The PDK used here is IHP SG13G2 with a modified .lib file: the timing, capacitance and power values were changed, while the .lef, .gds and wire RC files are unchanged. All results below are for the modified .lib, and differ from what the original PDK gives.

--- src/rtl/conv_pkg.sv ---
// Shared state encoding and sizing helpers for the convolution sequencer.
package conv_pkg;

   typedef enum logic [2:0] {
      ST_IDLE,
      ST_LOAD,
      ST_MAC,
      ST_DRAIN,
      ST_OUT,
      ST_DONE
   } conv_state_e;

   function automatic int unsigned conv_num_outputs(input int unsigned x_size,
                                                    input int unsigned f_size);
      return x_size - f_size + 1;
   endfunction

endpackage

--- src/rtl/conv_tap_counter.sv ---
// Loadable, enabled up-counter that saturates at MAX_VAL and flags it.
module conv_tap_counter #(
   parameter int unsigned WIDTH   = 2,
   parameter int unsigned MAX_VAL = 3
) (
   input  logic             clk,
   input  logic             rst_n,
   input  logic             load_i,
   input  logic [WIDTH-1:0] load_val_i,
   input  logic             en_i,
   output logic [WIDTH-1:0] cnt_o,
   output logic             tc_o
);

   localparam logic [WIDTH-1:0] MAX_CNT = WIDTH'(MAX_VAL);

   logic [WIDTH-1:0] cnt_q;
   logic [WIDTH-1:0] cnt_d;

   assign tc_o  = (cnt_q == MAX_CNT);
   assign cnt_o = cnt_q;

   // NOTE: default assignment first so every path assigns cnt_d and no latch is inferred.
   always_comb begin
      cnt_d = cnt_q;
      if (load_i) begin
         cnt_d = load_val_i;
      end else if (en_i && !tc_o) begin
         cnt_d = cnt_q + WIDTH'(1);
      end
   end

   // NOTE: state registers use non-blocking assignments and an asynchronous active-low clear.
   always_ff @(posedge clk or negedge rst_n) begin
      if (!rst_n) begin
         cnt_q <= '0;
      end else begin
         cnt_q <= cnt_d;
      end
   end

endmodule

--- src/rtl/conv_seq_ctrl.sv ---
// Control sequencer for a 1-D valid convolution: walks output indices and filter taps.
module conv_seq_ctrl
   import conv_pkg::*;
#(
   parameter int unsigned X_SIZE           = 8,
   parameter int unsigned F_SIZE           = 4,
   parameter int unsigned X_MEM_ADDR_WIDTH = $clog2(X_SIZE),
   parameter int unsigned F_MEM_ADDR_WIDTH = $clog2(F_SIZE)
) (
   input  logic                        clk,
   input  logic                        reset,
   input  logic                        conv_start,
   input  logic                        m_ready_y,
   output logic                        load_xaddr,
   output logic [X_MEM_ADDR_WIDTH-1:0] load_xaddr_val,
   output logic                        en_xaddr_incr,
   output logic                        load_faddr,
   output logic                        en_faddr_incr,
   output logic                        reset_accum,
   output logic                        en_accum,
   output logic                        m_valid_y,
   output logic                        conv_done,
   output logic                        busy
);

   localparam int unsigned LAST_IDX = conv_num_outputs(X_SIZE, F_SIZE) - 1;

   conv_state_e                 state_q;
   logic [F_MEM_ADDR_WIDTH-1:0] k_q;
   logic                        k_tc;
   logic [X_MEM_ADDR_WIDTH-1:0] out_idx_q;
   logic                        idx_tc;
   logic                        out_hs;

   assign out_hs = (state_q == ST_OUT) && m_ready_y;

   // Tap counter: cleared in LOAD, steps once per MAC cycle, flags the last tap.
   conv_tap_counter #(
      .WIDTH   (F_MEM_ADDR_WIDTH),
      .MAX_VAL (F_SIZE - 1)
   ) u_k_cnt (
      .clk        (clk),
      .rst_n      (reset),
      .load_i     (state_q == ST_LOAD),
      .load_val_i ('0),
      .en_i       (state_q == ST_MAC),
      .cnt_o      (k_q),
      .tc_o       (k_tc)
   );

   conv_tap_counter #(
      .WIDTH   (X_MEM_ADDR_WIDTH),
      .MAX_VAL (LAST_IDX)
   ) u_idx_cnt (
      .clk        (clk),
      .rst_n      (reset),
      .load_i     ((state_q == ST_IDLE) && conv_start),
      .load_val_i ('0),
      .en_i       (out_hs),
      .cnt_o      (out_idx_q),
      .tc_o       (idx_tc)
   );

   always_ff @(posedge clk or negedge reset) begin
      if (!reset) begin
         state_q <= ST_IDLE;
      end else begin
         unique case (state_q)
            ST_IDLE:  if (conv_start) state_q <= ST_LOAD;
            ST_LOAD:  state_q <= ST_MAC;
            ST_MAC:   if (k_tc) state_q <= ST_DRAIN;
            ST_DRAIN: state_q <= ST_OUT;
            ST_OUT:   if (m_ready_y) state_q <= idx_tc ? ST_DONE : ST_LOAD;
            ST_DONE:  state_q <= ST_IDLE;
            default:  state_q <= ST_IDLE;
         endcase
      end
   end

   // Outputs decode registered state only; the last product lands during DRAIN.
   assign load_xaddr     = (state_q == ST_LOAD);
   assign load_faddr     = (state_q == ST_LOAD);
   assign reset_accum    = (state_q == ST_LOAD);
   assign load_xaddr_val = out_idx_q;
   assign en_xaddr_incr  = (state_q == ST_MAC) && !k_tc;
   assign en_faddr_incr  = (state_q == ST_MAC) && !k_tc;
   assign en_accum       = ((state_q == ST_MAC) && (k_q != '0)) || (state_q == ST_DRAIN);
   assign m_valid_y      = (state_q == ST_OUT);
   assign conv_done      = (state_q == ST_DONE);
   assign busy           = (state_q != ST_IDLE);

endmodule

--- config.mk ---
export PLATFORM = ihp-sg13g2
export DESIGN_NAME = conv_seq_ctrl
export DESIGN_NICKNAME = d
export VERILOG_FILES = /design/src/rtl/conv_pkg.sv /design/src/rtl/conv_tap_counter.sv /design/src/rtl/conv_seq_ctrl.sv
export SDC_FILE = /design/constraint.sdc
export NUM_CORES = 1
export LEC_CHECK = 0
export BUFFER_PORTS_ARGS = -buffer_cell sg13g2_buf_2
export CORE_AREA = 18 18 81 84
export CTS_BUF_LIST = sg13g2_buf_8
export CTS_CLUSTER_DIAMETER = 80
export DETAILED_ROUTE_END_ITERATION = 7
export DIE_AREA = 0 0 99 102
export GPL_TIMING_DRIVEN = 0
export LIB_FILES = /design/modified/sg13g2_stdcell_typ_1p20V_25C.lib
export SYNTH_ARGS = -nofsm -noshare
export SYNTH_HDL_FRONTEND = slang
export SYNTH_SLANG_ARGS = --single-unit
--- constraint.sdc ---
create_clock -name clk -period 1.22 [get_ports clk]
set_input_delay 0.122 -clock clk [delete_from_list [all_inputs] [get_ports clk]]
set_output_delay 0.122 -clock clk [all_outputs]
set_load 0.01 [all_outputs]
--- ihp-sg13g2_excerpts/config.mk ---
# From ihp-sg13g2/config.mk (excerpt)
# The design's config.mk overrides what is set with ?=.
export DONT_USE_CELLS += \
sg13g2_lgcp_1 \
sg13g2_sighold \
sg13g2_slgcp_1 \
sg13g2_dfrbp_2
export IO_PLACER_V ?= Metal2
export IO_PLACER_H ?= Metal3
export MIN_ROUTING_LAYER    ?= Metal2
export MAX_ROUTING_LAYER    ?= Metal5
--- ihp-sg13g2_excerpts/tech.lef ---
# From ihp-sg13g2/lef/sg13g2_tech.lef (excerpt)
LAYER Metal1
  TYPE ROUTING ;
  DIRECTION HORIZONTAL ;
  PITCH 0.42 ;
  WIDTH 0.16 ;
END Metal1
LAYER Metal2
  TYPE ROUTING ;
  DIRECTION VERTICAL ;
  PITCH 0.48 ;
  WIDTH 0.20 ;
END Metal2
LAYER Metal3
  TYPE ROUTING ;
  DIRECTION HORIZONTAL ;
  PITCH 0.42 ;
  WIDTH 0.20 ;
END Metal3
LAYER Metal4
  TYPE ROUTING ;
  DIRECTION VERTICAL ;
  PITCH 0.48 ;
  WIDTH 0.20 ;
END Metal4
LAYER Metal5
  TYPE ROUTING ;
  DIRECTION HORIZONTAL ;
  PITCH 0.42 ;
  WIDTH 0.20 ;
END Metal5
# From ihp-sg13g2/lef/sg13g2_stdcell.lef (excerpt)
SITE CoreSite
  CLASS CORE ;
  SIZE 0.48 BY 3.78 ;
END CoreSite
--- ihp-sg13g2_excerpts/setRC.tcl ---
# From ihp-sg13g2/setRC.tcl (excerpt)
# Resistance in kohm and capacitance in pF, per um of wire. Final timing uses extracted values instead.
set_layer_rc -layer Metal2 -resistance 2.53519E-03 -capacitance 1.69121E-04
set_layer_rc -layer Metal3 -resistance 1.54329E-03 -capacitance 1.82832E-04
set_layer_rc -layer Metal4 -resistance 6.31424E-04 -capacitance 1.66454E-04
set_layer_rc -layer Metal5 -resistance 6.84051E-04 -capacitance 8.57431E-05
set_wire_rc -signal -resistance 2.07259E-03 -capacitance 1.73072E-04
set_wire_rc -clock -resistance 2.48603E-03 -capacitance 1.44812E-04
--- ihp-sg13g2_excerpts/modified/cells.lib ---
/* Modified .lib (not the original IHP SG13G2 values) */
/* An excerpt, not the whole library; the values are the modified ones that the flow read. Cells:
   for some kinds of gate, the type with the most total area after synthesis of run 1. Some cells of
   the worst setup path after layout of run 1 are included. Delay tables are given for some arcs of
   that path, cut to the rows and columns near its slews and loads. Further tables are examples,
   with their first few index points only. Everything else is left out. */
/* /design/modified/sg13g2_stdcell_typ_1p20V_25C.lib (modified) */
library (sg13g2_stdcell_typ_1p20V_25C) {
  delay_model : table_lookup;
  capacitive_load_unit (1,pf);
  leakage_power_unit : "1pW";
  time_unit : "1ns";
  voltage_unit : "1V";
  nom_voltage : 1.2;
  power_lut_template (POWER_7x7ds1) {
    variable_1 : input_transition_time;
    variable_2 : total_output_net_capacitance;
  }
  lu_table_template (TIMING_DELAY_7x7ds1) {
    variable_1 : input_net_transition;
    variable_2 : total_output_net_capacitance;
  }
  power_lut_template (passive_POWER_7x1ds1) {
    variable_1 : input_transition_time;
  }
  cell (sg13g2_a21oi_1) {
    area : 9.072;
    cell_leakage_power : 304.509;
    pin (Y) {
      direction : "output";
      function : "!((A1*A2)+B1)";
      timing () {
        related_pin : "A1";
        timing_sense : negative_unate;
        timing_type : combinational;
        cell_rise (TIMING_DELAY_7x7ds1) {
          index_1 ("0.0186, 0.0966");
          index_2 ("0.001, 0.0234");
          values ( \
            "0.0478484, 0.182277", \
            "0.0741008, 0.215385" \
          );
        }
      }
      internal_power () {
        related_pin : "B1";
        rise_power (POWER_7x7ds1) {
          index_1 ("0.0186, 0.0966");
          index_2 ("0.001, 0.0234, 0.039");
          values ( \
            "0.00132287, 0.00158681, 0.00156246", \
            "0.0012878, 0.00144001, 0.00146834" \
          );
        }
      }
    }
    pin (A1) {
      direction : "input";
      capacitance : 0.00250155;
      rise_capacitance : 0.00247831;
      fall_capacitance : 0.00252479;
    }
    pin (A2) {
      direction : "input";
      capacitance : 0.00253108;
      rise_capacitance : 0.00256953;
      fall_capacitance : 0.00249262;
    }
    pin (B1) {
      direction : "input";
      capacitance : 0.00238898;
      rise_capacitance : 0.0024475;
      fall_capacitance : 0.00233047;
    }
  }
  cell (sg13g2_and2_1) {
    area : 9.072;
    cell_leakage_power : 188.526;
    pin (X) {
      direction : "output";
      function : "(A*B)";
      timing () {
        related_pin : "A";
        timing_sense : positive_unate;
        timing_type : combinational;
        cell_rise (TIMING_DELAY_7x7ds1) {
          index_1 ("0.0186, 0.0966, 0.174");
          index_2 ("0.001, 0.0234, 0.039");
          values ( \
            "0.079557, 0.162098, 0.214542", \
            "0.118185, 0.201894, 0.254246", \
            "0.143533, 0.228234, 0.280858" \
          );
        }
      }
    }
    pin (A) {
      direction : "input";
      capacitance : 0.00188149;
      rise_capacitance : 0.00188283;
      fall_capacitance : 0.00188015;
    }
    pin (B) {
      direction : "input";
      capacitance : 0.00187673;
      rise_capacitance : 0.00191623;
      fall_capacitance : 0.00183723;
    }
  }
  cell (sg13g2_buf_1) {
    area : 7.2576;
    pin (X) {
      direction : "output";
      function : "A";
      timing () {
        related_pin : "A";
        timing_sense : positive_unate;
        timing_type : combinational;
        cell_fall (TIMING_DELAY_7x7ds1) {
          index_1 ("0.0186, 0.0966, 0.174");
          index_2 ("0.001, 0.0234");
          values ( \
            "0.0737776, 0.151047", \
            "0.119674, 0.19899", \
            "0.147589, 0.22885" \
          );
        }
      }
    }
    pin (A) {
      direction : "input";
      capacitance : 0.00158437;
      rise_capacitance : 0.00160491;
      fall_capacitance : 0.00156383;
    }
  }
  cell (sg13g2_buf_16) {
    area : 45.36;
    cell_leakage_power : 2105.79;
    pin (X) {
      direction : "output";
      function : "A";
    }
    pin (A) {
      direction : "input";
      capacitance : 0.0119349;
      rise_capacitance : 0.0121351;
      fall_capacitance : 0.0117348;
    }
  }
  cell (sg13g2_buf_8) {
    area : 23.5872;
    pin (X) {
      direction : "output";
      function : "A";
      timing () {
        related_pin : "A";
        timing_sense : positive_unate;
        timing_type : combinational;
        cell_fall (TIMING_DELAY_7x7ds1) {
          index_1 ("0.0186, 0.0966");
          index_2 ("0.001, 0.1872");
          values ( \
            "0.0882571, 0.180018", \
            "0.140277, 0.233731" \
          );
        }
      }
    }
    pin (A) {
      direction : "input";
      capacitance : 0.00599605;
      rise_capacitance : 0.0060962;
      fall_capacitance : 0.0058959;
    }
  }
  cell (sg13g2_dfrbpq_1) {
    area : 48.9888;
    cell_leakage_power : 1102.71;
    pin (Q) {
      direction : "output";
      function : "IQ";
      timing () {
        related_pin : "CLK";
        timing_sense : non_unate;
        timing_type : rising_edge;
        cell_fall (TIMING_DELAY_7x7ds1) {
          index_1 ("0.0186, 0.0966, 0.174");
          index_2 ("0.001, 0.0234");
          values ( \
            "0.197485, 0.267671", \
            "0.245624, 0.315972", \
            "0.277987, 0.348297" \
          );
        }
      }
    }
    pin (CLK) {
      direction : "input";
      capacitance : 0.00276968;
      rise_capacitance : 0.00296935;
      fall_capacitance : 0.00253673;
      internal_power () {
        rise_power (passive_POWER_7x1ds1) {
          index_1 ("0.0186, 0.0966, 0.174");
          values ( \
            "0.00938978, 0.00906142, 0.00908386" \
          );
        }
      }
    }
    pin (D) {
      direction : "input";
      capacitance : 0.00141962;
      rise_capacitance : 0.00140953;
      fall_capacitance : 0.00142972;
    }
    pin (RESET_B) {
      direction : "input";
      capacitance : 0.00508666;
      rise_capacitance : 0.00509659;
      fall_capacitance : 0.00507838;
    }
    ff (IQ,IQN) {
      clear : "RESET_B'";
      clocked_on : "CLK";
      next_state : "D";
    }
  }
  cell (sg13g2_inv_1) {
    area : 5.4432;
    cell_leakage_power : 153.728;
    pin (Y) {
      direction : "output";
      function : "!(A)";
      timing () {
        related_pin : "A";
        timing_sense : negative_unate;
        timing_type : combinational;
        cell_rise (TIMING_DELAY_7x7ds1) {
          index_1 ("0.0186, 0.0966, 0.174");
          index_2 ("0.001, 0.0234");
          values ( \
            "0.0308471, 0.127345", \
            "0.0597501, 0.191068", \
            "0.074189, 0.241545" \
          );
        }
      }
    }
    pin (A) {
      direction : "input";
      capacitance : 0.00249468;
      rise_capacitance : 0.0025397;
      fall_capacitance : 0.00244967;
    }
  }
  cell (sg13g2_mux2_1) {
    area : 18.144;
    cell_leakage_power : 485.288;
    pin (X) {
      direction : "output";
      function : "(!S*A0)+(S*A1)";
      timing () {
        related_pin : "A0";
        timing_sense : positive_unate;
        timing_type : combinational;
        cell_rise (TIMING_DELAY_7x7ds1) {
          index_1 ("0.0186, 0.0966");
          index_2 ("0.001, 0.0234");
          values ( \
            "0.074652, 0.141382", \
            "0.108209, 0.175254" \
          );
        }
      }
    }
    pin (A0) {
      direction : "input";
      capacitance : 0.00211322;
      rise_capacitance : 0.00214549;
      fall_capacitance : 0.00208094;
    }
    pin (A1) {
      direction : "input";
      capacitance : 0.0021923;
      rise_capacitance : 0.00222444;
      fall_capacitance : 0.00216016;
    }
    pin (S) {
      direction : "input";
      capacitance : 0.00383824;
      rise_capacitance : 0.00387341;
      fall_capacitance : 0.00380306;
    }
  }
  cell (sg13g2_nand2b_1) {
    area : 9.072;
    cell_leakage_power : 187.782;
    pin (Y) {
      direction : "output";
      function : "!(!A_N*B)";
      timing () {
        related_pin : "A_N";
        timing_sense : positive_unate;
        timing_type : combinational;
        cell_fall (TIMING_DELAY_7x7ds1) {
          index_1 ("0.0186, 0.0966");
          index_2 ("0.001, 0.0234, 0.039");
          values ( \
            "0.0895899, 0.226921, 0.318554", \
            "0.135647, 0.273826, 0.36568" \
          );
        }
      }
      internal_power () {
        related_pin : "B";
        rise_power (POWER_7x7ds1) {
          index_1 ("0.0186, 0.0966, 0.174");
          index_2 ("0.001, 0.0234");
          values ( \
            "0.00107965, 0.00116057", \
            "0.0010032, 0.00109086", \
            "0.00107211, 0.00105898" \
          );
        }
      }
    }
    pin (A_N) {
      direction : "input";
      capacitance : 0.0022646;
      rise_capacitance : 0.00229482;
      fall_capacitance : 0.00223438;
    }
    pin (B) {
      direction : "input";
      capacitance : 0.00305562;
      rise_capacitance : 0.00317515;
      fall_capacitance : 0.00293611;
    }
  }
  cell (sg13g2_nor2_1) {
    area : 7.2576;
    cell_leakage_power : 181.602;
    pin (Y) {
      direction : "output";
      function : "!(A+B)";
      timing () {
        related_pin : "B";
        timing_sense : negative_unate;
        timing_type : combinational;
        cell_rise (TIMING_DELAY_7x7ds1) {
          index_1 ("0.0186, 0.0966, 0.174");
          index_2 ("0.001, 0.0234");
          values ( \
            "0.0425324, 0.201461", \
            "0.069982, 0.243826", \
            "0.084809, 0.283739" \
          );
        }
      }
    }
    pin (A) {
      direction : "input";
      capacitance : 0.00209807;
      rise_capacitance : 0.0020784;
      fall_capacitance : 0.00211773;
    }
    pin (B) {
      direction : "input";
      capacitance : 0.00201415;
      rise_capacitance : 0.00206501;
      fall_capacitance : 0.00196328;
    }
  }
  cell (sg13g2_o21ai_1) {
    area : 9.072;
    cell_leakage_power : 181.095;
    pin (Y) {
      direction : "output";
      function : "!((A1+A2)*B1)";
      timing () {
        related_pin : "A1";
        timing_sense : negative_unate;
        timing_type : combinational;
        cell_rise (TIMING_DELAY_7x7ds1) {
          index_1 ("0.0186, 0.0966, 0.174");
          index_2 ("0.001, 0.0234, 0.039");
          values ( \
            "0.0728572, 0.243753, 0.360773", \
            "0.10393, 0.279075, 0.396402", \
            "0.124134, 0.309304, 0.427061" \
          );
        }
      }
    }
    pin (A1) {
      direction : "input";
      capacitance : 0.00330412;
      rise_capacitance : 0.0033949;
      fall_capacitance : 0.00321334;
    }
    pin (A2) {
      direction : "input";
      capacitance : 0.00327379;
      rise_capacitance : 0.00345699;
      fall_capacitance : 0.00309059;
    }
    pin (B1) {
      direction : "input";
      capacitance : 0.00314544;
      rise_capacitance : 0.00323363;
      fall_capacitance : 0.00305725;
    }
  }
  cell (sg13g2_or2_1) {
    area : 9.072;
    cell_leakage_power : 170.045;
    pin (X) {
      direction : "output";
      function : "(A+B)";
      timing () {
        related_pin : "A";
        timing_sense : positive_unate;
        timing_type : combinational;
        cell_rise (TIMING_DELAY_7x7ds1) {
          index_1 ("0.0186, 0.0966");
          index_2 ("0.001, 0.0234, 0.039");
          values ( \
            "0.0512937, 0.11133, 0.150854", \
            "0.0851127, 0.145625, 0.185198" \
          );
        }
      }
    }
    pin (A) {
      direction : "input";
      capacitance : 0.00180219;
      rise_capacitance : 0.00179529;
      fall_capacitance : 0.00180908;
    }
    pin (B) {
      direction : "input";
      capacitance : 0.0016769;
      rise_capacitance : 0.00171474;
      fall_capacitance : 0.00163905;
    }
  }
}
(results with the modified .lib)
After elaboration in Yosys (flattened, before gate mapping)
Index checks and enable logic that the tools add are counted.
{"block": "totals", "wordCells": 38, "inputBits": 4, "register_bits": 8, "output_inout_bits": 12}
{"block": "classes", "n_eq_ne": 10, "addsub": 2, "reduce_logical": 14, "mux": 9}
{"cell": "two-way mux 3 bit", "count": 6}
{"cell": "one-hot mux 3 bit (5 select lines)", "count": 1}
{"cell": "equality test 3 bit (second input constant)", "count": 3}
{"cell": "equality test 3 x 2 -> 1 bit (second input constant)", "count": 2}
{"cell": "inequality test 2 bit (second input constant)", "count": 3}
{"cell": "nonzero test 2 bit", "count": 3}
{"cell": "logical AND 1 bit", "count": 5}
{"cell": "two-way mux 2 bit", "count": 2}
{"cell": "adder 3 x 1 -> 3 bit (second input constant)", "count": 1}
{"cell": "equality test 3 x 1 -> 1 bit (second input constant)", "count": 1}
{"cell": "zero test 3 bit", "count": 1}
{"cell": "AND reduction 3 bit", "count": 1}
{"cell": "nonzero test 3 bit", "count": 1}
{"cell": "adder 2 x 1 -> 2 bit (second input constant)", "count": 1}
{"cell": "equality test 2 bit (second input constant)", "count": 1}
{"cell": "zero test 1 bit", "count": 2}
{"cell": "logical OR 1 bit", "count": 1}

Depth between registers and ports, before layout
Gate-level depths: netlist of run 1.
{"block": "depth", "ltp_word": 5, "mapped_depth": 5, "depth_no_buf": 3}

Hierarchy
From an unflattened synthesis of run 1, not the netlist that was laid out.
{"block": "hier_totals", "cells_unflattened": 59, "area_unflattened_um2": 854.6}
{"module": "conv_seq_ctrl", "seq_area_each_um2": 147.0, "area_each_um2": 390.1, "cells_each": 30, "n_inst": 1}
{"module": "conv_tap_counter (u_idx_cnt)", "seq_area_each_um2": 147.0, "area_each_um2": 293.9, "cells_each": 19, "n_inst": 1}
{"module": "conv_tap_counter (u_k_cnt)", "seq_area_each_um2": 98.0, "area_each_um2": 170.6, "cells_each": 10, "n_inst": 1}

Worst setup path before layout of run 1
Ideal clock, no wire load.
{"block": "synth_timing", "kind": "reg-to-output", "from": "register state_q[2]", "to": "output en_xaddr_incr", "arrival_time_ns": 0.917, "required_ns": 1.098, "stages_incl_launch_ff": 6, "setup_slack_ns": 0.181, "path_buffers": 2, "path_cell_list": "dfrbpq_1 buf_16 nor2_1 nand2_1 a21oi_1 buf_1"}
{"block": "synth_between", "elab_chain_cells": 2}
{"item": "start: declaration", "line_no": "conv_seq_ctrl.sv:28", "text": "conv_state_e state_q;"}
{"item": "start signal: assignment", "line_no": "conv_seq_ctrl.sv:73", "text": "ST_OUT: if (m_ready_y) state_q <= idx_tc ? ST_DONE : ST_LOAD;"}
{"item": "equality test 3 x 2 -> 1 bit"}
{"item": "logical AND 1 bit"}
{"item": "end: declaration", "line_no": "conv_seq_ctrl.sv:16", "text": "output logic en_xaddr_incr,"}
No other way between the ends.

Worst setup path after layout of run 1
{"block": "layout_timing", "from": "register state_q[1]", "to": "output conv_done"}
{"block": "layout_between", "elab_chain_cells": 1}
{"item": "equality test 3 bit", "line_no": "conv_seq_ctrl.sv:89", "text": "assign conv_done = (state_q == ST_DONE);"}
{"item": "end: declaration", "line_no": "conv_seq_ctrl.sv:22", "text": "output logic conv_done,"}
No other way between the ends.

The excerpt's cells in the synthesized netlist of run 1
{"cell": "dfrbpq_1", "count": 8, "total_area_um2": 391.9}
{"cell": "nand2b_1", "count": 6, "total_area_um2": 54.4}
{"cell": "a21oi_1", "count": 5, "total_area_um2": 45.4}
{"cell": "buf_16", "count": 1, "total_area_um2": 45.4}
{"cell": "o21ai_1", "count": 5, "total_area_um2": 45.4}
{"cell": "nor2_1", "count": 6, "total_area_um2": 43.5}
{"cell": "mux2_1", "count": 2, "total_area_um2": 36.3}
{"cell": "inv_1", "count": 5, "total_area_um2": 27.2}
{"cell": "buf_8", "count": 1, "total_area_um2": 23.6}
{"cell": "buf_1", "count": 3, "total_area_um2": 21.8}
{"cell": "and2_1", "count": 1, "total_area_um2": 9.1}
{"cell": "or2_1", "count": 1, "total_area_um2": 9.1}
{"cell": "other types (9)", "count": 16, "total_area_um2": 165.0}
{"cell": "all cells", "count": 60, "total_area_um2": 918.0}

Slew, load and delay along the final worst setup path of run 1
Extracted parasitics: loads include the wires, and delays are computed at the effective capacitance, not at the whole load.
{"block": "layout_launch", "kind": "reg-to-output", "launch_clk_at_ns": 0.1706}
{"cell": "dfrbpq_1", "arc": "CLK to Q", "edges": "rise to fall", "wire_delay_in_ns": 0.0000, "in_slew_ns": 0.0310, "output_load_pF": 0.0066, "cell_delay_ns": 0.2228, "t_out_ns": 0.3934}
{"cell": "buf_2", "arc": "A to X", "edges": "fall to fall", "wire_delay_in_ns": 0.0001, "in_slew_ns": 0.0379, "output_load_pF": 0.0115, "cell_delay_ns": 0.1179, "t_out_ns": 0.5113}
{"cell": "buf_8", "arc": "A to X", "edges": "fall to fall", "wire_delay_in_ns": 0.0001, "in_slew_ns": 0.0426, "output_load_pF": 0.0185, "cell_delay_ns": 0.1129, "t_out_ns": 0.6243}
{"cell": "nand2b_1", "arc": "A_N to Y", "edges": "fall to fall", "wire_delay_in_ns": 0.0003, "in_slew_ns": 0.0323, "output_load_pF": 0.0072, "cell_delay_ns": 0.1355, "t_out_ns": 0.7601}
{"cell": "buf_1", "arc": "A to X", "edges": "fall to fall", "wire_delay_in_ns": 0.0000, "in_slew_ns": 0.0781, "output_load_pF": 0.0059, "cell_delay_ns": 0.1261, "t_out_ns": 0.8862}
{"cell": "nor2_1", "arc": "B to Y", "edges": "fall to rise", "wire_delay_in_ns": 0.0000, "in_slew_ns": 0.0411, "output_load_pF": 0.0025, "cell_delay_ns": 0.0614, "t_out_ns": 0.9477}
{"cell": "buf_2", "arc": "A to X", "edges": "rise to rise", "wire_delay_in_ns": 0.0000, "in_slew_ns": 0.0518, "output_load_pF": 0.0124, "cell_delay_ns": 0.1252, "t_out_ns": 1.0730}
{"block": "layout_capture", "arrival_time_ns": 1.0731, "required_ns": 1.0980, "setup_slack_ns": 0.0249}

(results with the modified .lib)
==> flow_metrics.py, run 1 <==
metrics = {
    "timing": {
        "drv_fanout": 0,
        "drv_slew": 0,
        "fmax_mhz": 837,
        "fin_ws_ps": 24.9,
        "max_slew_margin": 0.913,
        "setup_viol": 0,
        "finalClockSkew_ps": 0.796,
        "timing_hold_violations_final": 0,
        "rsz0062_at_grt": "true",
        "fin_crit_sh": 0.980,
        "worst_pin_slew_ps": 218,
        "period_minus_slack_ps": 1200,
    },
    "finish": {
        "drive_gt1_frac": 0.356,
        "nets": 96,
        "final_common_cell": "buf_2",
        "area_growth_pct": 45.1,
        "fill_cells": 287,
        "layout_common_cells": "buf_2 (15), buf_1 (11), buf_8 (8)",
        "antennaDiodeCount": 0,
        "seq_area_um2": 394,
        "multi_input_area_um2": 415,
    },
    "clock_tree": {
        "cts_max_level": 1,
        "cts_root_buf": "buf_8",
        "clock_sinks": 8,
        "cts_buffers": 3,
        "clockBufferDepth": 2,
        "path_clk_slew_ps": 30,
        "cts_tree": "done",
        "clock_latency_ps": 170,
    },
    "flow_run": {
        "cap_viol_max_count": 0,
    },
    "placement": {
        "io_buffers": 15,
        "place_ws_ps": -208,
        "dp_hpwl_um": 1410,
        "gp_congestion": 0.490,
    },
    "power": {
        "pwr_density_cell_nw_per_um2": 907,
        "p_leak_nw": 304,
        "p_total_mw": 1.21,
        "ir_worst_vdd_uv": 4870,
    },
    "worst_setup_path": {
        "crit_family": "buffers and inverters",
        "worstPathCellList": "buf_2 -> buf_8 -> nand2b_1 -> buf_1 -> nor2_1 -> buf_2",
        "cp_max_fo": 6,
        "path_buf_inv": 4,
        "path_class": "reg2out",
        "worst_ep_arrival_time_ps": 1070,
        "cp-end-kind": "primary output",
        "crit_required_ps": 1100,
        "crit_path_max_incr_delay_ps": 220,
        "crit_path_start_kind": "register",
        "cpMostUsedCell": "buf_2",
        "r2r_setup_slack_ps": 80,
        "slowest_stage": "dfrbpq_1",
    },
    "synth": {
        "yosysWarningCount": 1,
        "syn-instance-count": 60,
        "synthFlopType": "dfrbpq_1",
        "synth.avg_cell_area_um2": 15.3,
        "syn_area_um2": 918,
        "ys_seq_elements": 8,
        "synth_top_area_share": 0.427,
        "yosysUniqueCellTypes": 21,
        "yosysSeqAreaShare": 0.427,
        "syn_nets": 64,
        "synth.largest_area_cell": "dfrbpq_1",
        "ys_top_cells_by_area": "dfrbpq_1 (43%), nand2b_1 (5.9%), a21oi_1 (4.9%)",
    },
    "global_routing": {
        "grt.total_usage": 0.0305,
        "grt_max_degree": 9,
        "grt_pass1_wl_um": 3270,
        "grt-ovfl-total": 0,
        "antenna_found_initial": 0,
        "grt_pass1_vias": 480,
    },
    "routing": {
        "drc": 0,
        "via_per_inst": 5.39,
        "dr.pass1.iters": 4,
        "wirelength_um": 2070,
        "routedWlPerCell_um": 23.0,
        "antenna_left": 0,
        "vias": 485,
        "drt_iter0_markers": 66,
    },
    "min_path": {
        "hold_class": "in2reg",
    },
    "floorplanning": {
        "die_w_um": 99,
        "design.portCount": 16,
        "coreArea_um2": 4010,
        "tap_cells": 0,
        "initial_core_util": 0.229,
        "die_h_um": 102,
        "core.rowCount": 17,
        "die_area_um2": 10100,
    },
    "run_status": {
        "status": "finished, final reports clean",
    },
}
-- area by class of cell --
class | instances | share of cell area
Inverter | 5 | 0.0204
Multi-Input combinational cell | 41 | 0.312
Clock buffer | 3 | 0.0531
Buffer | 4 | 0.0354
Sequential cell | 8 | 0.296
Timing Repair Buffer | 29 | 0.283
-- synthesized netlist by cell type, types with 2 or more instances --
cell / n
inv_1: 5
nor2_1: 6
buf_1: 3
nor2b_2: 2
nand4_1: 2
a22oi_1: 2
nand2b_1: 6
dfrbpq_1: 8
mux2_1: 2
nor2b_1: 3
o21ai_1: 5
nand3_1: 2
nand2_1: 2
a21oi_1: 5
-- per-stage QoR --
stage | instances | TNS [ps] | utilization | cell area [um^2] | hold WS (ps)
floorplan | 60 | 0 | - | 918 | 246
global placement | 75 | 0 | 0.263 | 1050 | 398
detailed placement | 78 | -419 | 0.268 | 1080 | 408
CTS | 85 | 0 | 0.308 | 1240 | 251
global route | 90 | -235 | 0.332 | 1330 | 286
finish | 90 | 0 | 0.332 | 1330 | 261
-- kinds of logic after synthesis --
logic type,after synthesis,share of synthesized area
compound gates,14,0.152
mux,2,0.0395
flops,8,0.427
buf+inv,11,0.138
simple gates,25,0.243
-- sequential cells by signal, summed over array words and instances (netlist names) --
signal	flops
u_k_cnt.cnt_o	2
u_idx_cnt.cnt_o	3
state_q	3
-- final timing paths --
path | start | to | cells after the start
max | state_q[1] | conv_done | 6
min | m_ready_y | state_q[0] | 3
max reg2reg | state_q[0] | u_idx_cnt.cnt_o[2] | 7
min reg2reg | state_q[2] | state_q[0] | 1
max in group asynchronous | reset | state_q[1] | 1
min in group asynchronous | reset | state_q[2] | 1
-- report_power, final --
group          switching (mW)  internal (mW)
clock network          0.0624         0.0918
registers              0.0531          0.415
logic                   0.311          0.274
total                   0.426          0.781
-- tightest hold or removal path, delay by kind of cell --
| kind | cells | cell delay, ps |
|---|---|---|
| AOI/OAI and AO/OA | 1 | 90 |
| buffers and inverters | 1 | 90 |
| and+or+nand+nor | 1 | 80 |
-- timing repair --
item,CTS,global route
gates resized for setup,13,8
pin swaps,3,3
setup buffers,5,6
endpoints found under the hold margin,0,0
setup endpoints to repair,10,8
hold buffers,0,0
-- layer usage --
| metal | vias to the layer above | global-route usage | wire length [um] |
|---|---|---|---|
| Metal1 | 268 | - | - |
| Metal3 | 10 | 0.0427 | 832 |
| Metal2 | 207 | 0.0832 | 1200 |
| Metal4 | 0 | 0 | 39 |
| Metal5 | - | 0 | 0 |
Power figures use the tool's default switching activity.
==> run 2, diff against run 1 <==
--- a/config.mk
+++ b/config.mk
@@ -6,13 +6,15 @@
 export NUM_CORES = 1
 export LEC_CHECK = 0
 export BUFFER_PORTS_ARGS = -buffer_cell sg13g2_buf_2
+export CELL_PAD_IN_SITES_DETAIL_PLACEMENT = 0
+export CELL_PAD_IN_SITES_GLOBAL_PLACEMENT = 1
 export CORE_AREA = 18 18 81 84
 export CTS_BUF_LIST = sg13g2_buf_8
-export CTS_CLUSTER_DIAMETER = 80
 export DETAILED_ROUTE_END_ITERATION = 7
 export DIE_AREA = 0 0 99 102
 export GPL_TIMING_DRIVEN = 0
 export LIB_FILES = /design/modified/sg13g2_stdcell_typ_1p20V_25C.lib
+export PLACE_DENSITY_LB_ADDON = 0.1
 export SYNTH_ARGS = -nofsm -noshare
 export SYNTH_HDL_FRONTEND = slang
 export SYNTH_SLANG_ARGS = --single-unit
==> constraint.sdc (replaced) <==
create_clock -name clk -period 1.39 [get_ports clk]
set_input_delay 0.139 -clock clk [delete_from_list [all_inputs] [get_ports clk]]
set_output_delay 0.139 -clock clk [all_outputs]
set_load 0.01 [all_outputs]
(results with the modified .lib)
==> run 2 against run 1 <==
Register-to-register slack better by 140 ps. Global-route usage about the same. Core utilization fell by 2.9 points. Clock skew is essentially flat.
==> flow_metrics.py, run 2 (synthesized netlist as in run 1, its figures left out) <==
metrics = {
    "clock_tree": {
        "ctsHoldBuffers": 0,
        "cts_max_level": 1,
        "cts_root_buf": "buf_8",
        "clock_latency_ps": 170,
        "clockBufferDepth": 2,
        "clock_sinks": 8,
        "cts_buffers": 3,
        "cts_tree": "done",
        "path_clk_slew_ps": 30,
    },
    "timing": {
        "rsz0062_at_grt": "false",
        "fmax_mhz": 785,
        "timing_hold_violations_final": 0,
        "max_slew_margin": 0.928,
        "drv_fanout": 0,
        "setup_viol": 0,
        "worst_pin_slew_ps": 181,
        "drv_slew": 0,
        "period_minus_slack_ps": 1270,
        "finalClockSkew_ps": 0.417,
        "fin_crit_sh": 0.916,
    },
    "finish": {
        "antennaDiodeCount": 0,
        "area_growth_pct": 32.2,
        "multi_input_area_um2": 410,
        "fill_cells": 283,
        "seq_area_um2": 394,
        "fin_cells": 84,
        "nets": 90,
        "layout_common_cells": "buf_2 (17), dfrbpq_1 (7), nand2b_1 (6)",
        "final_common_cell": "buf_2",
        "final_cell_area_um2": 1210,
        "drive_gt1_frac": 0.369,
    },
    "flow_run": {
        "cap_viol_max_count": 0,
    },
    "floorplanning": {
        "initial_core_util": 0.229,
        "coreArea_um2": 4010,
        "die_area_um2": 10100,
        "die_h_um": 102,
        "die_w_um": 99,
        "design.portCount": 16,
        "core.rowCount": 17,
        "tap_cells": 0,
    },
    "routing": {
        "drc": 0,
        "antenna_left": 0,
        "routedWlPerCell_um": 23.9,
        "wirelength_um": 2010,
        "drt_iter0_markers": 43,
        "dr.pass1.iters": 4,
        "via_per_inst": 5.73,
        "vias": 481,
    },
    "worst_setup_path": {
        "rr_worst_depth": 5,
        "crit_path_start_kind": "register",
        "path_class": "reg2out",
        "crit_required_ps": 1250,
        "worst_ep_arrival_time_ps": 1130,
        "cp-end-kind": "primary output",
        "cp_max_fo": 8,
    },
    "min_path": {
        "hold_class": "in2reg",
        "whs_path_depth": 3,
    },
    "placement": {
        "dp_cells": 78,
        "gp_congestion": 0.508,
        "dp_hpwl_um": 1510,
        "io_buffers": 15,
        "placed_area_um2": 1080,
    },
    "global_routing": {
        "grt_max_degree": 9,
        "grt_pass1_vias": 512,
        "grt_pass1_wl_um": 3260,
        "grt-ovfl-total": 0,
        "grt.total_usage": 0.0300,
        "antenna_found_initial": 0,
    },
    "power": {
        "ir_worst_vdd_uv": 3440,
        "pwr_density_cell_nw_per_um2": 801,
        "p_leak_nw": 317,
    },
    "run_status": {
        "status": "finished, final reports clean",
    },
}
-- run 2: timing repair --
action / in CTS / in global routing
gates cloned: 0 / 0
setup endpoints to repair: 6 / 7
setup buffers: 3 / 1
hold endpoints to repair: 0 / 0
resized for setup: 4 / 9
pin swaps: 1 / 2
-- run 2: where the power goes --
| group | switching, mW | total, mW | internal (mW) |
|---|---|---|---|
| Clock | 0.0555 | 0.136 | 0.0806 |
| Combinational | 0.240 | 0.421 | 0.181 |
| Sequential | 0.0515 | 0.416 | 0.364 |
| Total | 0.347 | 0.972 | 0.625 |
-- run 2: critical path, cell delays in order, from the launching register on --
cell and delay, ps:
dfrbpq_2 240, buf_16 110, buf_4 130, nor2_2 100, nand2_2 90, a21oi_1 80
buf_1 110, buf_2 110
-- run 2: per-stage QoR --
step	setup WS [ps]	total power [mW]	hold slack (ps)	setup TNS, ps	util
after floorplan	334	0.650	263	0	-
after global placement	153	0.787	419	0	0.263
after detailed placement	-72.5	0.795	408	-72.5	0.268
after CTS	4.87	0.956	269	0	0.294
after global routing	19.0	1.06	295	0	0.303
final	117	0.972	267	0	0.303
-- run 2: final timing paths --
check                                 start                  to  slack (ps)
max                              state_q[2]       en_xaddr_incr         120
min                               m_ready_y          state_q[0]         270
max reg2reg                      state_q[2]  u_idx_cnt.cnt_o[2]         220
min reg2reg                u_k_cnt.cnt_o[1]    u_k_cnt.cnt_o[1]         440
max in group asynchronous             reset  u_idx_cnt.cnt_o[1]        1020
min in group asynchronous             reset          state_q[2]         350
-- run 2: area by class of cell --
class	count	share of cell area
Clock buffer	3	0.0583
Multi-Input combinational cell	41	0.338
Inverter	5	0.0224
Timing Repair Buffer	22	0.182
Sequential cell	8	0.324
Buffer	5	0.0747
-- run 2: per-layer routing --
layer   wire, um  part of all wire  GRT usage  up-vias
Metal1         -                 -          -      254
Metal2      1110              0.55     0.0818      213
Metal3       826              0.41     0.0424       14
Metal4        73             0.036          0        0
Metal5         0                 0          0        -
==> run 3, diff against run 2 <==
--- a/config.mk
+++ b/config.mk
@@ -14,7 +14,7 @@
 export DIE_AREA = 0 0 99 102
 export GPL_TIMING_DRIVEN = 0
 export LIB_FILES = /design/modified/sg13g2_stdcell_typ_1p20V_25C.lib
-export PLACE_DENSITY_LB_ADDON = 0.1
+export PLACE_DENSITY_LB_ADDON = 0.05
 export SYNTH_ARGS = -nofsm -noshare
 export SYNTH_HDL_FRONTEND = slang
 export SYNTH_SLANG_ARGS = --single-unit
(results with the modified .lib)
==> run 3 against run 2 <==
Maximum frequency decreased by 1.2%. Global-route usage increased by 0.15 points. Clock power increased by 3%. Combinational power increased by 3%. Die area unchanged. Register-to-register slack got worse by 50 ps. Sequential share of layout area decreased by 0.53 points. Non-clock buffer count increased by 2. Clock-buffer cell count unchanged. Core utilization increased by 0.36 points. Total power increased by 0.85%. Via count decreased by 3.1%. Critical path type unchanged. Highest routed layer unchanged.
==> flow_metrics.py, run 3 (synthesized netlist as in run 1, its figures left out) <==
metrics = {
    "worst_setup_path": {
        "cp-end-kind": "primary output",
        "cp_max_fo": 8,
        "path_class": "reg2out",
        "r2r_setup_slack_ps": 170,
        "r2r_start": "state_q[2]",
        "crit_path_start_kind": "register",
        "worst_ep_arrival_time_ps": 1150,
        "crit_required_ps": 1250,
        "startpoint": "state_q[1]",
    },
    "min_path": {
        "hold_start": "m_ready_y",
        "hold_class": "in2reg",
    },
    "global_routing": {
        "grt-ovfl-total": 0,
        "grt_pass1_vias": 532,
        "grt_pass1_wl_um": 3360,
        "grt_max_degree": 9,
        "grt.total_usage": 0.0315,
        "antenna_found_initial": 0,
    },
    "floorplanning": {
        "design.portCount": 16,
        "die_area_um2": 10100,
        "die_h_um": 102,
        "tap_cells": 0,
        "core.rowCount": 17,
        "die_w_um": 99,
        "coreArea_um2": 4010,
        "initial_core_util": 0.229,
    },
    "finish": {
        "drive_gt1_frac": 0.360,
        "antennaDiodeCount": 0,
        "fill_cells": 288,
        "nets": 92,
        "layout_common_cells": "buf_2 (18), dfrbpq_1 (8), nand2b_1 (6), buf_1 (6)",
        "final_common_cell": "buf_2",
        "utilization": 0.306,
        "area_growth_pct": 33.8,
        "fin_cells": 86,
    },
    "routing": {
        "antenna_left": 0,
        "drc": 0,
        "via_per_inst": 5.42,
        "drt_iter0_markers": 16,
        "wl_metal3_um": 896,
        "dr.pass1.iters": 4,
        "vias": 466,
        "routedWlPerCell_um": 24.1,
        "wirelength_um": 2070,
        "wl_metal2_um": 1170,
        "metal4WireLength_um": 4,
    },
    "power": {
        "power_frac_clock": 0.143,
        "switching_share": 0.357,
        "pwr-share-comb": 0.443,
        "intPower_mw": 0.630,
        "ir_worst_vdd_uv": 3170,
        "pwr_density_cell_nw_per_um2": 798,
        "p_leak_nw": 311,
        "power_switching_mw": 0.350,
        "pwr-share-seq": 0.414,
    },
    "clock_tree": {
        "clock_latency_ps": 170,
        "cts_tree": "done",
        "cts_root_buf": "buf_8",
        "cts_max_level": 1,
        "clockBufferDepth": 2,
        "cts_buffers": 3,
        "clock_sinks": 8,
        "path_clk_slew_ps": 30,
    },
    "timing": {
        "drv_fanout": 0,
        "fmax_mhz": 776,
        "max_slew_margin": 0.910,
        "drv_slew": 0,
        "rsz0062_at_grt": "false",
        "period_minus_slack_ps": 1290,
        "fin_crit_sh": 0.927,
        "finalClockSkew_ps": 0.887,
        "worst_pin_slew_ps": 225,
        "whs_ps": 274,
        "timing_hold_violations_final": 0,
        "setup_viol": 0,
    },
    "flow_run": {
        "cap_viol_max_count": 0,
    },
    "run_status": {
        "status": "finished, final reports clean",
    },
    "placement": {
        "dp_hpwl_um": 1570,
        "dp_cells": 78,
        "gp_congestion": 0.494,
        "io_buffers": 15,
    },
}
## run 3: timing repair
action,CTS,global route
setup buffers,3,3
hold buffers,0,0
setup endpoints to repair,6,7
pin swaps,1,3
gates resized for setup,4,7
## run 3: per-layer routing
metal	vias to the layer above	global-route usage	part of all wire
Metal4	0	0	0.0019
Metal1	259	-	-
Metal3	2	0.0498	0.43
Metal2	205	0.0790	0.56
Metal5	-	0	0
## run 3: worst paths after layout
kind,depth (start not counted),to
worst max-delay path,6,conv_done
worst min-delay path,3,state_q[2]
worst max register to register,7,u_idx_cnt.cnt_o[1]
worst min register to register,2,state_q[0]
min in group asynchronous,1,u_k_cnt.cnt_o[0]
max in group asynchronous,1,state_q[2]
## run 3: critical path: stages, from the launching register on
cell and delay [ps]:
dfrbpq_1 230, buf_2 130, buf_8 130, nand2b_1 150, buf_2 150, nor2_1 60, buf_2 120
## run 3: power groups by stage
stage               Sequential (mW)  Clock (mW)  Combinational (mW)
detailed placement            0.409           0               0.391
global placement              0.409           0               0.382
global route                  0.417       0.161               0.508
CTS                           0.407       0.146               0.413
floorplan                     0.400           0               0.250
finish                        0.406       0.140               0.435
## run 3: cell type report
cell class,instances,area (um^2),area share
buffer,5,92.5,0.0753
clock buffer,3,70.8,0.0576
inverter,5,27.2,0.0222
multi-input combinational,41,410,0.334
sequential,8,392,0.319
timing repair buffer,24,236,0.192
## run 3: stage by stage
step                setup slack [ps]  area, um^2  setup TNS, ps  power, mW
floorplan                        334         918              0      0.650
global placement                 119        1050              0      0.791
detailed placement              -133        1080           -187      0.799
CTS                             12.4        1180              0      0.967
global route                    3.54        1230              0       1.09
finish                           101        1230              0      0.981
